===== config.mk =====
export PLATFORM = asap7
export DESIGN_NAME = fir_out_conditioner
export DESIGN_NICKNAME = d
export VERILOG_FILES = /design/src/rtl/fir_out_conditioner.sv
export SDC_FILE = /design/constraint.sdc
export NUM_CORES = 1
export LEC_CHECK = 0
export ABC_AREA = 1
export BUFFER_PORTS_ARGS = -buffer_cell BUFx3_ASAP7_75t_R
export CAP_MARGIN = 20
export CORE_MARGIN = 1.2
export CORE_UTILIZATION = 31
export CORNER = WC
export DETAILED_ROUTE_END_ITERATION = 8
export PLACE_DENSITY = 0.48
export SLEW_MARGIN = 20
export SYNTH_ARGS = -nofsm -noshare
export SYNTH_HDL_FRONTEND = slang
export SYNTH_SLANG_ARGS = --single-unit
export TNS_END_PERCENT = 30

===== constraint.sdc =====
# times in ps, capacitances in fF
create_clock -name clk -period 440 [get_ports clk]
set_input_delay 22 -clock clk [delete_from_list [all_inputs] [get_ports clk]]
set_output_delay 22 -clock clk [all_outputs]
set_load 3 [all_outputs]

===== src/rtl/fir_out_conditioner.sv =====
// FIR output conditioner: decimate the accumulator stream, rescale each kept
// sample with a round-half-up arithmetic shift, saturate to the output width
// and buffer the result in a small first-word-fall-through FIFO.
module fir_out_conditioner #(
    parameter int IN_WIDTH   = 32,
    parameter int OUT_WIDTH  = 16,
    parameter int FRAC_SHIFT = 4,
    parameter int DECIM      = 2,
    parameter int FIFO_DEPTH = 4
) (
    input  logic                              clk,
    input  logic                              rst,
    input  logic                              in_valid,
    input  logic [IN_WIDTH-1:0]               in_data,
    input  logic                              out_ready,
    input  logic                              clr_ovf,
    output logic                              out_valid,
    output logic [OUT_WIDTH-1:0]              out_data,
    output logic                              overflow,
    output logic                              drop,
    output logic [$clog2(FIFO_DEPTH+1)-1:0]   fill
);

    // Phase counter needs at least one bit even when DECIM is 1.
    localparam int PH_W   = (DECIM > 1) ? $clog2(DECIM) : 1;
    localparam int PTR_W  = $clog2(FIFO_DEPTH);
    localparam int FILL_W = $clog2(FIFO_DEPTH + 1);

    localparam logic [PH_W-1:0]   PH_LAST = PH_W'(DECIM - 1);
    localparam logic [FILL_W-1:0] FILL_FULL = FILL_W'(FIFO_DEPTH);
    localparam logic [FILL_W-1:0] FILL_ONE  = FILL_W'(1);

    // Saturation bounds expressed in the one-bit-wider working precision.
    localparam logic signed [IN_WIDTH:0] SAT_MAX =
        (IN_WIDTH+1)'((64'sd1 <<< (OUT_WIDTH - 1)) - 64'sd1);
    localparam logic signed [IN_WIDTH:0] SAT_MIN = ~SAT_MAX;

    // ------------------------------------------------------------------
    // Decimation
    // ------------------------------------------------------------------
    logic [PH_W-1:0] phase;
    logic            keep;

    assign keep = in_valid && (phase == '0);

    // Phase advances only on valid input samples and wraps at DECIM-1.
    always_ff @(posedge clk or posedge rst) begin
        if (rst) begin
            phase <= '0;
        end else if (in_valid) begin
            if (phase == PH_LAST) begin
                phase <= '0;
            end else begin
                phase <= phase + PH_W'(1);
            end
        end
    end

    // ------------------------------------------------------------------
    // Rounding shift
    // ------------------------------------------------------------------
    logic signed [IN_WIDTH:0] ext;
    logic signed [IN_WIDTH:0] r;

    assign ext = {in_data[IN_WIDTH-1], in_data};

    generate
        if (FRAC_SHIFT == 0) begin : g_no_round
            assign r = ext;
        end else begin : g_round
            // Adding half an LSB before the floor shift gives round-half-up.
            localparam logic signed [IN_WIDTH:0] RND_HALF =
                (IN_WIDTH+1)'(1) << (FRAC_SHIFT - 1);
            assign r = (ext + RND_HALF) >>> FRAC_SHIFT;
        end
    endgenerate

    // ------------------------------------------------------------------
    // Saturation
    // ------------------------------------------------------------------
    logic [OUT_WIDTH-1:0] sat_val;
    logic                 sat_hit;

    // Clamp the rescaled value to the signed output range.
    always_comb begin
        sat_val = r[OUT_WIDTH-1:0];
        sat_hit = 1'b0;
        if (r > SAT_MAX) begin
            sat_val = SAT_MAX[OUT_WIDTH-1:0];
            sat_hit = 1'b1;
        end else if (r < SAT_MIN) begin
            sat_val = SAT_MIN[OUT_WIDTH-1:0];
            sat_hit = 1'b1;
        end
    end

    // ------------------------------------------------------------------
    // Stage S1 and sticky overflow
    // ------------------------------------------------------------------
    logic                 s1_valid;
    logic [OUT_WIDTH-1:0] s1_data;

    // Register the conditioned sample; s1_valid is a one-cycle strobe.
    always_ff @(posedge clk or posedge rst) begin
        if (rst) begin
            s1_valid <= 1'b0;
            s1_data  <= '0;
        end else begin
            s1_valid <= keep;
            if (keep) begin
                s1_data <= sat_val;
            end
        end
    end

    // Overflow is sticky; a new saturation beats a simultaneous clear.
    always_ff @(posedge clk or posedge rst) begin
        if (rst) begin
            overflow <= 1'b0;
        end else if (keep && sat_hit) begin
            overflow <= 1'b1;
        end else if (clr_ovf) begin
            overflow <= 1'b0;
        end
    end

    // ------------------------------------------------------------------
    // Output FIFO
    // ------------------------------------------------------------------
    logic [OUT_WIDTH-1:0] mem [FIFO_DEPTH];
    logic [PTR_W-1:0]     wr_ptr;
    logic [PTR_W-1:0]     rd_ptr;
    logic [PTR_W-1:0]     rd_next;
    logic                 full;
    logic                 empty;
    logic                 pop;
    logic                 push_ok;

    assign full      = (fill == FILL_FULL);
    assign empty     = (fill == '0);
    assign out_valid = ~empty;
    assign pop       = out_valid & out_ready;
    // A pop frees the slot in the same edge, so a full FIFO can still accept.
    assign push_ok   = s1_valid & (~full | pop);
    assign drop      = s1_valid & full & ~pop;
    assign rd_next   = rd_ptr + PTR_W'(1);

    // Storage array; no reset needed since occupancy gates every read.
    always_ff @(posedge clk) begin
        if (push_ok) begin
            mem[wr_ptr] <= s1_data;
        end
    end

    // Pointer and occupancy bookkeeping.
    always_ff @(posedge clk or posedge rst) begin
        if (rst) begin
            wr_ptr <= '0;
            rd_ptr <= '0;
            fill   <= '0;
        end else begin
            if (push_ok) begin
                wr_ptr <= wr_ptr + PTR_W'(1);
            end
            if (pop) begin
                rd_ptr <= rd_next;
            end
            case ({push_ok, pop})
                2'b10:   fill <= fill + FILL_W'(1);
                2'b01:   fill <= fill - FILL_W'(1);
                default: fill <= fill;
            endcase
        end
    end

    // Registered head: next entry after a pop, the incoming sample when the
    // FIFO is (or becomes) empty, otherwise hold so data stays stable.
    always_ff @(posedge clk or posedge rst) begin
        if (rst) begin
            out_data <= '0;
        end else if (pop && (fill > FILL_ONE)) begin
            out_data <= mem[rd_next];
        end else if (push_ok && (empty || (pop && (fill == FILL_ONE)))) begin
            out_data <= s1_data;
        end
    end

endmodule


Word-level counts from Yosys, hierarchy flattened:

Memory sizes are Yosys's and may differ from the RTL's.
Cells that the tools add are included.

* output and inout port bits: 22
* register bits after elaboration: 42
* bits in latches: 0
* bits in writable memories: 64
* ROM bits: 0
* bits of input ports: 37
* memories: 1

* multiplexer cells: 12
* divide/modulo/power cells: 0
* reductions and logical operators: 10
* bitwise gates (word level): 9
* multiply operators: 0
* equal/unequal tests: 4
* shifts and indexed selects: 0
* add/sub/neg operators: 6
* order comparisons: 3

Memory list
* mem: words 4, bits a word 16, rd ports 1, clocked after Yosys merged registers in 0, wr ports 1, RTL line 130 `logic [OUT_WIDTH-1:0] mem [FIFO_DEPTH];`

Operators by type and width (number)
* 2-to-1 mux 16 bit: 4
* adder 32 x 5 -> 33 bit, second input constant: 1
* greater-than comparator 29 x 16 -> 1 bit, second input constant: 1
* < comparator 29 x 16 -> 1 bit, second input constant: 1
* 2-to-1 mux 1 bit: 7
* one-hot mux 3 bit (2 select lines): 1
* nonzero test 2 bit: 3
* logical AND 1 bit: 5
* adder 2 x 1 -> 2 bit, second input constant: 2
* bitwise AND 1 bit: 4
* inverter 1 bit: 4
* adder 3 x 1 -> 3 bit, second input constant: 1
* equality test 3 x 1 -> 1 bit, second input constant: 1
* equality test 3 bit, second input constant: 1
* greater-than comparator 3 x 1 -> 1 bit, second input constant: 1
* zero test 3 bit: 1
* subtractor 3 x 1 -> 3 bit, second input constant: 1
* equality test 2 x 1 -> 1 bit, second input constant: 1
* equality test 2 bit, second input constant: 1
* adder 1 bit, second input constant: 1
* logical OR 1 bit: 1
* OR 1 bit: 1

Logic depth before layout (Yosys ltp):

Gate-level depths: netlist (run 1).

* word-level depth: 8
* depth in mapped cells: 15
* mapped depth without buffers: 14

Worst setup path after synthesis (run 1):

OpenSTA, ideal clock, no wires.

* path type: register to register
* from: reg fill[1]
* to: reg out_data[15]
* arrival time: 456.0 ps
* path buffers: 2
* stages on the path, launching flop included: 11
* path slack: -56.6 ps
* data required time: 399.4 ps
* cells stage by stage: DFFASRHQNx1 > AND2x2 > NAND2x1 > AND2x2 > INVx1 > AND2x2 > BUFx2 > INVx1 > BUFx2 > AO21x1 > OAI22x1

* longest elaborated chain between the ends: 7

RTL lines
* start, declared: RTL line 21 `output logic [$clog2(FIFO_DEPTH+1)-1:0] fill`
* start signal, assigned: RTL line 169 `2'b10: fill <= fill + FILL_W'(1);`
* start signal, assigned: RTL line 170 `2'b01: fill <= fill - FILL_W'(1);`
* start signal, assigned: RTL line 171 `default: fill <= fill;`
* zero test 3 bit (*): RTL line 140 `assign empty = (fill == '0);`
* inverter 1 bit (*): RTL line 141 `assign out_valid = ~empty;`
* via out_valid: RTL line 17 `output logic out_valid,`
* bitwise AND 1 bit (*): RTL line 142 `assign pop = out_valid & out_ready;`
* OR 1 bit or logical AND 1 bit (tied branches): RTL line 144, 183
* bitwise AND 1 bit or logical OR 1 bit (tied branches): RTL line 144, 183
* logical AND 1 bit: RTL line 183 `end else if (push_ok && (empty || (pop && (fill == FILL_ONE)))) begin`
* nonzero test 2 bit (no source line)
* end signal, assigned: RTL line 182 `out_data <= mem[rd_next];`
* end signal, assigned: RTL line 184 `out_data <= s1_data;`
* end, declared: RTL line 18 `output logic [OUT_WIDTH-1:0] out_data,`

Mark *: on every way through the listed nets, which the timed path passes. The rest lies on a longest branch.
A chain may end at the register's enable or synchronous reset.

Worst setup path after layout (run 1):

* from: reg fill[1]
* to: mem mem[2][15]

* longest elaborated chain between the ends: 7

RTL lines
* zero test 3 bit: RTL line 140
* inverter 1 bit: RTL line 141
* bitwise AND 1 bit: RTL line 142
* OR 1 bit (*): RTL line 144 `assign push_ok = s1_valid & (~full | pop);`
* bitwise AND 1 bit (*): RTL line 144
* 2-to-1 mux 1 bit (*): RTL line 150 `if (push_ok) begin`
* 2-to-1 mux 1 bit (not written as such) (*): RTL line 151 `mem[wr_ptr] <= s1_data;`
* end, declared: RTL line 130

Every way passes the cells marked *; elsewhere a longest branch is shown, timed or not.

==> results.sh, run 1 <==
export IMPL_hp_start="out_ready"
export IMPL_dieHeight_um=19.5
export IMPL_skew_ps=9.17
export IMPL_p_per_area_nw_per_um2=11200
export IMPL_routabilityCongestion=0.529
export IMPL_final_cell_area_um2=110
export IMPL_yosys_register_bits=106
export IMPL_htree_levels=3
export IMPL_synth_cells=730
export IMPL_crit_type="flop to flop"
export IMPL_path_clk_slew_ps=49
export IMPL_clk_latency_ps=99
export IMPL_numCtsBuffers=9
export IMPL_drc=0
export IMPL_final_max_slew_viol_count=0
export IMPL_maxCapViolations=0
export IMPL_place_area_um2=107
export IMPL_hp_class="input port to flop"
export IMPL_avgSynthCellArea_um2=0.125
export IMPL_dieArea_um2=382
export IMPL_final_nets=954
export IMPL_rsz0062_at_grt="no"
export IMPL_min_period_over_period_pct=95.1
export IMPL_crit_fanout=32
export IMPL_yosysSeqAreaShare_pct=38.0
export IMPL_postRouteAntennaNets=0
export IMPL_ff2ff_setup_slack_ps=22
export IMPL_drive_gt1_share_pct=29.3
export IMPL_rr_startpoint="fill[1]"
export IMPL_io_pins=59
export IMPL_num_vias=6149
export IMPL_tritoncts="done"
export IMPL_cts_resized=0
export IMPL_clkSinkCount=106
export IMPL_drtIter0Drc=107
export IMPL_dp_hpwl_mm=1.49
export IMPL_synth_top_area_share_pct=20.5
export IMPL_rows=62
export IMPL_cp_end_kind="flop"
export IMPL_worstMarginPinSlew_ps=130
export IMPL_yosysWarnings=1
export IMPL_worstPathRequired_ps=537
export IMPL_cts_root_buf="BUFx4"
export IMPL_synth_area_leaders="DFFHQNx1 20%, DFFASRHQNx1 17%, NOR2x1 12%"
export IMPL_setup_viol_count_final=0
export IMPL_fmax_mhz=2390
export IMPL_grt_pass1_wl_mm=2.90
export IMPL_nFillCells=1503
export IMPL_clock_path_buffers=2
export IMPL_die_w_um=19.5
export IMPL_syn_area_um2=91.1
export IMPL_total_power_mw=1.23
export IMPL_core_area_um2=286
export IMPL_cp_start_kind="flop"
export IMPL_drtPass1Iterations=3
export IMPL_drt_wl_total_mm=1.81
export IMPL_viasPerCell=5.88
export IMPL_yosysUniqueCellTypes=28
export IMPL_holdPathEnd="rd_ptr[0]"
export IMPL_power_leakage_nw=1110
export IMPL_grt_max_degree=33
export IMPL_start_util_pct=31.9
export IMPL_yosysTopAreaCell="DFFHQNx1"
export IMPL_vdd_drop_max_uv=3590
export IMPL_r2r_cells=8
export IMPL_slew_headroom_pct=59.4
export IMPL_hold_viol_final=0
export IMPL_portBuffers=55
export IMPL_status="finished clean"
export IMPL_timing_rr_end="mem[2][15]"
export IMPL_min_period_ps=418
export IMPL_routedWlPerCell_um=1.73
export IMPL_num_antenna_cells=0
export IMPL_track_usage_pct=5.83
export IMPL_min_path_cells=4
export IMPL_grt_ovfl_total=0
export IMPL_syn2layout_area_growth_pct=20.8
export IMPL_grt_pass1_vias=5592
export IMPL_critPathArrivalTime_ps=515
[state kept, by name, summed over array words and instances (netlist names)]
register	cells
mem	64
out_data	16
s1_data	16
fill	3
rd_ptr	2
wr_ptr	2
overflow	1
phase	1
s1_valid	1
[logic make-up after synthesis]
family          Yosys count  share of synthesized area (%)
buf+inv                 139                           7.71
compound gates          176                           20.8
other cells               1                         0.0480
simple gates            280                           28.6
flops                   106                           38.0
xor+xnor                 28                           4.93
[cell usage in the layout, fill, tap and decap left out, drive strengths merged]
cell type  count
NOR3           4
AOI21         20
XNOR2         10
AOI22          7
AND3           4
DFFHQN        64
OR2            2
AO22           3
AO221          8
NAND3         10
INV          116
OA211         16
OA21          16
NAND2        113
OAI21         11
BUF          174
OR3            5
NOR2         129
AND2          13
AO21          79
OAI22         16
XOR2          18
TIEHI         42
DFFASRHQN     42
[routing by layer]
metal  GRT usage (%)  up-vias  routed length (um)
M1                 -     2642                   -
M2              15.4     3314                 900
M3              10.5      167                 795
M4              1.28       26                  79
M5              1.30        0                  30
M6                 0        0                   0
M7                 0        -                   0
[synth_stat cells]
master       count
AND2x2          13
OAI21x1         11
NAND2x2          5
OR3x1            5
NOR3x1           4
INVx2            3
AO221x1          8
AOI21x1         20
TIEHIx1          1
NAND3x1         10
DFFASRHQNx1     42
OA21x2          16
AOI22x1          7
INVx1          110
BUFx6f           2
NAND2x1        108
OAI22x1         16
AND3x1           4
DFFHQNx1        64
NOR2x2           4
XOR2x2          18
OA211x2         16
XNOR2x2         10
NOR2x1         125
OR2x2            2
BUFx2           24
AO21x1          79
AO22x1           3
[cell type report]
class / instances / area (um^2) / area share (%)
Tap cell: 124 / 3.62 / 3.28
Sequential cell: 106 / 34.6 / 31.4
Tie cell: 42 / 1.84 / 1.67
Clock buffer: 13 / 1.98 / 1.80
Inverter: 113 / 5.02 / 4.55
Timing Repair Buffer: 161 / 13.1 / 11.9
Clock inverter: 3 / 0.292 / 0.265
Multi-Input combinational cell: 484 / 49.7 / 45.1
[where the power goes]
| group | switching, mW | internal (mW) | total, mW |
|---|---|---|---|
| logic | 0.287 | 0.284 | 0.572 |
| registers | 0.0837 | 0.426 | 0.510 |
| clock network | 0.0757 | 0.0729 | 0.149 |
| total | 0.447 | 0.783 | 1.23 |
[through the flow]
stage / worst slack, ps / TNS [ps] / hold WS (ps) / util (%) / std cells
finish: 21.6 / 0 / 10.1 / 38.6 / 1046
global placement: -17.2 / -239 / 59.8 / 37.3 / 1014
global route: 1.44 / 0 / 5.05 / 38.6 / 1046
detailed placement: -17.5 / -245 / 60.6 / 37.3 / 1014
CTS: 3.64 / 0 / 2.31 / 38.5 / 1043
floorplan: -11.3 / -300 / 37.5 / - / 771
[repair_timing]
action | 4_1_cts | 5_1_grt
endpoints found under the setup margin | 0 | 43
setup buffers | 0 | 2
hold buffers | 13 | 1
hold endpoints to repair | 25 | 1
[how the worst max path moves through the flow]
| stage | start | to | slack, ps | cells after the start |
|---|---|---|---|---|
| floorplan | fill[0] | mem[3][0] | -11 | 8 |
| global placement | in_data[8] | s1_data[2] | -17 | 12 |
| detailed placement | in_data[18] | s1_data[4] | -17 | 15 |
| CTS | fill[1] | mem[1][0] | 4 | 8 |
| global route | fill[1] | mem[1][0] | 1 | 8 |
| finish | fill[1] | mem[2][15] | 22 | 8 |
[critical path: stages (launching register included)]
cell	delay [ps]
DFFASRHQNx1	100
AND2x2	45
AND3x1	31
NOR2x1	21
BUFx2	43
AND3x1	44
BUFx6f	49
NOR2x1	30
AO21x1	36
No activity file was read; power rests on OpenSTA's default activity.
==> run 2, diff against run 1 <==
ABC_AREA = default   (was 1)
==> run 2 against run 1 <==
Total power decreased by 12%. Synthesized area shrank 5.9%. Clock skew down 2.5 ps. Highest routed layer unchanged. Combinational power is 18% lower. Fmax down 1.8%. Sequential share of layout area grew 2.7 points. Non-clock buffer count decreased by 23. Final cell count down 14%. First-iteration DRC count increased by 31%. Worst setup slack lost 7.7 ps. Global-route usage up 0.48 points. Die area fell by 5.2%.
==> results.sh, run 2 <==
export IMPL_status="finished clean"
export IMPL_yosysMostFrequentCell="AOI21x1"
export IMPL_setup_tns_ps=0
export IMPL_rows=61
export IMPL_internal_power_mw=0.681
export IMPL_grt_max_degree=34
export IMPL_mostFrequentLayoutCells="76 x AOI21x1, 68 x BUFx2, 66 x BUFx3"
export IMPL_layout_commonest_cell="AOI21x1"
export IMPL_hold_viol_final=0
export IMPL_min_period_over_period_pct=96.8
export IMPL_r2r_cells=6
export IMPL_place_area_um2=99.1
export IMPL_path_buf_inv=1
export IMPL_drive_gt1_share_pct=37.1
export IMPL_track_usage_pct=6.31
export IMPL_rr_startpoint="rd_ptr[1]"
export IMPL_synth_flop_cell="DFFHQNx1"
export IMPL_avgSynthCellArea_um2=0.138
export IMPL_critPathArrivalTime_ps=518
export IMPL_slowest_stage="DFFASRHQNx1"
export IMPL_skew_ps=6.69
export IMPL_fin_ws_ps=14.0
export IMPL_slowest_delay_ps=132
export IMPL_maxCapViolations=0
export IMPL_final_max_slew_viol_count=0
export IMPL_ff2ff_setup_slack_ps=14
export IMPL_crit_type="flop to flop"
export IMPL_rsz0062_at_grt="no"
export IMPL_post_place_ws_ps=-65.8
export IMPL_yosysSeqAreaShare_pct=40.3
export IMPL_drtIter0Drc=140
export IMPL_clk_latency_ps=96
export IMPL_clkSinkCount=106
export IMPL_core_area_um2=273
export IMPL_largest_register="mem"
export IMPL_nFillCells=1334
export IMPL_synth_area_leaders="DFFHQNx1 22%, DFFASRHQNx1 19%, AOI21x1 10%"
export IMPL_pwr_share_seq_pct=45.6
export IMPL_worstMarginPinSlew_ps=196
export IMPL_grt_pass1_wl_mm=2.96
export IMPL_dieArea_um2=362
export IMPL_drt_wl_total_mm=1.86
export IMPL_synthArstFlopShare_pct=39.6
export IMPL_power_frac_comb_pct=43.2
export IMPL_wl_m3_um=913
export IMPL_tritoncts="done"
export IMPL_postRouteAntennaNets=0
export IMPL_p_sw_mw=0.402
export IMPL_total_power_mw=1.08
export IMPL_dp_hpwl_mm=1.46
export IMPL_yosysWarnings=1
export IMPL_clkPwrFrac_pct=11.2
export IMPL_routedWlPerCell_um=2.07
export IMPL_clock_path_buffers=2
export IMPL_syn_area_um2=85.8
export IMPL_syn2layout_area_growth_pct=18.1
export IMPL_crit_path_cell_trace="NAND2x1 -> BUFx3 -> OAI22x1 -> OR3x1 -> OA211x2 -> AO21x1"
export IMPL_yosys_register_bits=106
export IMPL_htree_levels=3
export IMPL_timing_rr_end="out_data[13]"
export IMPL_synth_top_area_share_pct=21.8
export IMPL_dieHeight_um=19.0
export IMPL_holdPathEnd="s1_data[4]"
export IMPL_wl_m2_um=798
export IMPL_portBuffers=55
export IMPL_critical_path_top_delay_family="flip-flops"
export IMPL_vdd_drop_max_uv=4400
export IMPL_power_leakage_nw=1100
export IMPL_drtPass1Iterations=4
export IMPL_p_per_area_nw_per_um2=10700
export IMPL_path_clk_slew_ps=41
export IMPL_cp_end_kind="flop"
export IMPL_highest_layer="M5"
export IMPL_final_cell_area_um2=101
export IMPL_setup_viol_count_final=0
export IMPL_numCtsBuffers=9
export IMPL_fmax_mhz=2350
export IMPL_yosysTopAreaCell="DFFHQNx1"
export IMPL_grt_ovfl_total=0
export IMPL_viasPerCell=6.82
export IMPL_hp_class="input port to flop"
export IMPL_min_period_ps=426
export IMPL_crit_fanout=15
export IMPL_worstPathRequired_ps=532
export IMPL_cts_root_buf="BUFx4"
export IMPL_slew_headroom_pct=38.8
export IMPL_num_vias=6135
export IMPL_synth_commonest_cells="76 x AOI21x1, 64 x DFFHQNx1, 62 x AND3x1, 56 x AND2x2, 55 x INVx1"
export IMPL_p_sw_share_pct=37.1
export IMPL_routabilityCongestion=0.532
export IMPL_die_w_um=19.0
export IMPL_largest_reg_flops=64
export IMPL_drc=0
export IMPL_min_path_cells=4
export IMPL_grt_pass1_vias=5767
export IMPL_wl_m4_um=114
export IMPL_cp_start_kind="flop"
export IMPL_io_pins=59
export IMPL_synth_cells=622
export IMPL_yosysUniqueCellTypes=37
export IMPL_hp_start="in_data[8]"
export IMPL_hold_ws_ps=5.14
export IMPL_start_util_pct=31.4
export IMPL_num_antenna_cells=0
export IMPL_final_nets=811
export IMPL_reg_top3="mem (64), out_data (16), s1_data (16)"
[run 2: changes by cell type in the layout (fill, tap and decap cells not counted), moves of 9 or more]
cell	before	now
NAND2x1	107	23
AOI21x1	20	76
AND2x2	12	56
AO32x1	0	9
AO21x1	79	25
INVx1	108	53
AND3x1	4	61
NOR2x1	124	7
AND4x1	0	17
BUFx2	93	68
OR3x1	3	18
OA22x2	0	10
[run 2: power groups by stage]
stage,clock network (mW),registers (mW),logic [mW]
after global placement,0,0.502,0.465
after global routing,0.131,0.502,0.495
after floorplan,0,0.484,0.377
after CTS,0.125,0.494,0.472
after detailed placement,0,0.504,0.471
final,0.121,0.494,0.469
[run 2: kinds of logic after synthesis]
family | Yosys count | share of synthesized area (%)
flip-flops | 106 | 40.3
AND/OR/NAND/NOR | 210 | 23.1
other | 1 | 0.0510
buffers and inverters | 93 | 6.22
XOR/XNOR | 22 | 4.11
AO/OA/AOI/OAI | 190 | 26.2
[run 2: per-layer routing]
layer	global-route usage, %	vias up
M1	-	2462
M2	14.7	3409
M3	12.9	235
M4	1.48	29
M5	1.64	0
M6	0	0
M7	0	-
[run 2: worst max path at each step]
stage                          start           end  cells after the start
after detailed placement  in_data[3]    s1_data[4]                      8
after CTS                  rd_ptr[1]  out_data[12]                      6
after global placement    in_data[3]    s1_data[4]                      8
final                      rd_ptr[1]  out_data[13]                      6
after floorplan           in_data[3]    s1_data[4]                      9
after global routing         fill[2]    mem[1][13]                      6
[run 2: tightest hold or removal path: stages]
cell and delay (ps):
BUFx3 20, BUFx2 31, AOI22x1 16, AO32x1 38
[run 2: timing repair]
| action | in CTS | in global routing |
|---|---|---|
| setup buffers | 0 | 0 |
| gates resized for setup | 0 | 1 |
| endpoints found under the hold margin | 30 | 0 |
| setup endpoints to repair | 0 | 13 |
| hold buffers | 8 | 0 |
[run 2: per-stage QoR]
stage / utilization, % / std cells
6_report: 37.1 / 899
3_5_place_dp: 36.3 / 877
3_3_place_gp: 36.3 / 877
2_1_floorplan: - / 663
4_1_cts: 37.1 / 899
5_1_grt: 37.1 / 899
[run 2: area by class of cell]
| type | count | area (um^2) | share of cell area, % |
|---|---|---|---|
| Multi-Input combinational cell | 422 | 45.9 | 45.3 |
| Sequential cell | 106 | 34.6 | 34.1 |
| Timing Repair Buffer | 138 | 11.4 | 11.2 |
| Tap cell | 122 | 3.56 | 3.51 |
| Inverter | 55 | 2.43 | 2.40 |
| Tie cell | 42 | 1.84 | 1.81 |
| Clock buffer | 13 | 1.60 | 1.58 |
| Clock inverter | 1 | 0.0729 | 0.0719 |
==> run 3, diff against run 2 <==
CORE_ASPECT_RATIO = 0.6   (was default)
==> run 3 against run 2 <==
Worst hold slack improved by 0.77 ps. Via count rose by 4.1%. Die area rose by 0.73%. First-iteration DRC count rose by 18%. Sequential cell count did not move. Sequential share of layout area fell by 0.093 points. Clock skew rose by 0.35 ps. Core utilization rose by 0.33 points. Final cell count fell by 3.0%. Clock power rose by 23%. Critical path depth rose by 2. Register-to-register slack improved by 6 ps.
==> results.sh, run 3 (same netlist as run 2, synthesis figures left out) <==
export IMPL_status="finished clean"
export IMPL_rsz0062_at_grt="no"
export IMPL_track_usage_pct=6.98
export IMPL_wl_m4_um=157
export IMPL_postRouteAntennaNets=0
export IMPL_tritoncts="done"
export IMPL_post_place_ws_ps=-81.6
export IMPL_viasPerCell=7.32
export IMPL_routabilityCongestion=0.573
export IMPL_path_buf_inv=1
export IMPL_clkSinkCount=106
export IMPL_crit_fanout=15
export IMPL_crit_type="input port to flop"
export IMPL_portBuffers=55
export IMPL_worstMarginPinSlew_ps=120
export IMPL_wl_m2_mm=1.03
export IMPL_final_max_slew_viol_count=0
export IMPL_hp_class="input port to flop"
export IMPL_nFillCells=1313
export IMPL_largest_register="mem"
export IMPL_drive_gt1_share_pct=37.0
export IMPL_layout_commonest_cell="AOI21x1"
export IMPL_setup_viol_count_final=0
export IMPL_fmax_mhz=2340
export IMPL_total_power_mw=1.13
export IMPL_num_vias=6387
export IMPL_min_period_over_period_pct=97.0
export IMPL_worstPathRequired_ps=512
export IMPL_multiInputGateArea_um2=45.9
export IMPL_clk_latency_ps=83
export IMPL_drt_wl_total_mm=2.07
export IMPL_rows=47
export IMPL_grt_pass1_wl_mm=3.17
export IMPL_hold_ws_ps=5.91
export IMPL_reg_top3="mem (64), out_data (16), s1_data (16)"
export IMPL_drc=0
export IMPL_grt_max_degree=34
export IMPL_vdd_drop_max_uv=4420
export IMPL_dieHeight_um=15.3
export IMPL_final_nets=810
export IMPL_crit_path_cell_trace="BUFx3 -> AND5x2 -> AND4x2 -> AOI21x1 -> OR4x1 -> OR5x1 -> OA22x2 -> AO32x1"
export IMPL_maxCapViolations=0
export IMPL_cp_start_kind="input port"
export IMPL_core_area_um2=271
export IMPL_syn2layout_area_growth_pct=18.5
export IMPL_fin_ws_ps=13.3
export IMPL_largest_reg_flops=64
export IMPL_path_clk_slew_ps=28
export IMPL_routedWlPerCell_um=2.38
export IMPL_die_w_um=23.9
export IMPL_drtIter0Drc=165
export IMPL_cts_root_buf="BUFx8"
export IMPL_slowest_stage="AND4x2"
export IMPL_slowest_delay_ps=91
export IMPL_start_util_pct=31.6
export IMPL_clock_path_buffers=2
export IMPL_cp_end_kind="flop"
export IMPL_numCtsBuffers=9
export IMPL_dp_hpwl_mm=1.56
export IMPL_io_pins=59
export IMPL_skew_ps=7.04
export IMPL_min_period_ps=427
export IMPL_drtPass1Iterations=4
export IMPL_grt_pass1_vias=5862
export IMPL_dieArea_um2=365
export IMPL_critPathArrivalTime_ps=499
export IMPL_grt_ovfl_total=0
export IMPL_mostFrequentLayoutCells="76 x AOI21x1, 70 x BUFx3, 64 x DFFHQNx1"
export IMPL_slew_headroom_pct=62.5
export IMPL_power_leakage_nw=1120
export IMPL_wl_m3_um=851
export IMPL_p_per_area_nw_per_um2=11100
export IMPL_hold_viol_final=0
export IMPL_num_antenna_cells=0
export IMPL_htree_levels=3
export IMPL_seqCellArea_um2=34.6
export IMPL_critical_path_top_delay_family="simple AND/OR/NAND/NOR gates"
==> run 3: cell count changes in the layout (fill, tap and decap cells not counted), moves of 2 or more <==
cell / change
BUFx10: -3
BUFx3: +4
BUFx2: -6
BUFx4: -9
BUFx8: +9
INVx5: +2
==> run 3: cell type report <==
type	instances	area share (%)
multi-input cells	422	45.2
flip-flops and latches	106	34.0
repair buffers	137	11.2
well taps	94	2.70
inverters	55	2.40
tie cells	42	1.81
clock buffers	11	1.74
clock inverters	5	0.976
==> run 3: worst reg2reg max path, delay by kind of cell, from the launching register on <==
family | cells | stage delay (ps)
and+or+nand+nor | 4 | 176
DFF | 1 | 123
AOI/OAI and AO/OA | 1 | 19
buffers and inverters | 2 | 77
==> run 3: worst paths after layout <==
| path | cells after the start | to | slack, ps | startpoint |
|---|---|---|---|---|
| max reg2reg | 7 | mem[1][10] | 20 | fill[2] |
| min in group asynchronous | 4 | out_data[3] | 13 | rst |
| min reg2reg | 1 | mem[3][0] | 76 | mem[3][0] |
| max | 8 | s1_data[4] | 13 | in_data[5] |
| min | 3 | phase | 6 | in_valid |
| max in group asynchronous | 5 | phase | 297 | rst |
==> run 3: routing by layer <==
metal	vias to the layer above	global-route usage [%]	share of wire (%)
M3	305	11.7	41
M5	0	1.20	1.8
M7	-	0	0
M4	38	2.08	7.6
M1	2462	-	-
M6	0	0	0
M2	3582	19.2	50
==> run 3: stage by stage <==
| stage | cells | instance area [um^2] | setup TNS, ps | utilization (%) |
|---|---|---|---|---|
| after floorplan | 663 | 87.7 | -653 | - |
| after global placement | 850 | 98.4 | -976 | 36.3 |
| after detailed placement | 850 | 98.4 | -1127 | 36.3 |
| after CTS | 871 | 102 | 0 | 37.4 |
| after global routing | 872 | 102 | 0 | 37.4 |
| final | 872 | 102 | 0 | 37.4 |
==> run 3: report_power, final <==
| group | switching, mW | leakage (nW) | internal (mW) |
|---|---|---|---|
| clock | 0.0827 | 42.4 | 0.0665 |
| sequential | 0.0983 | 321 | 0.400 |
| combinational | 0.249 | 758 | 0.232 |
| total | 0.430 | 1120 | 0.699 |
==> run 3: repair_timing <==
action | in CTS | in global routing
endpoints found under the setup margin | 0 | 11
hold buffers | 5 | 0
resized for setup | 0 | 1
setup buffers | 0 | 1
hold endpoints to repair | 19 | 0
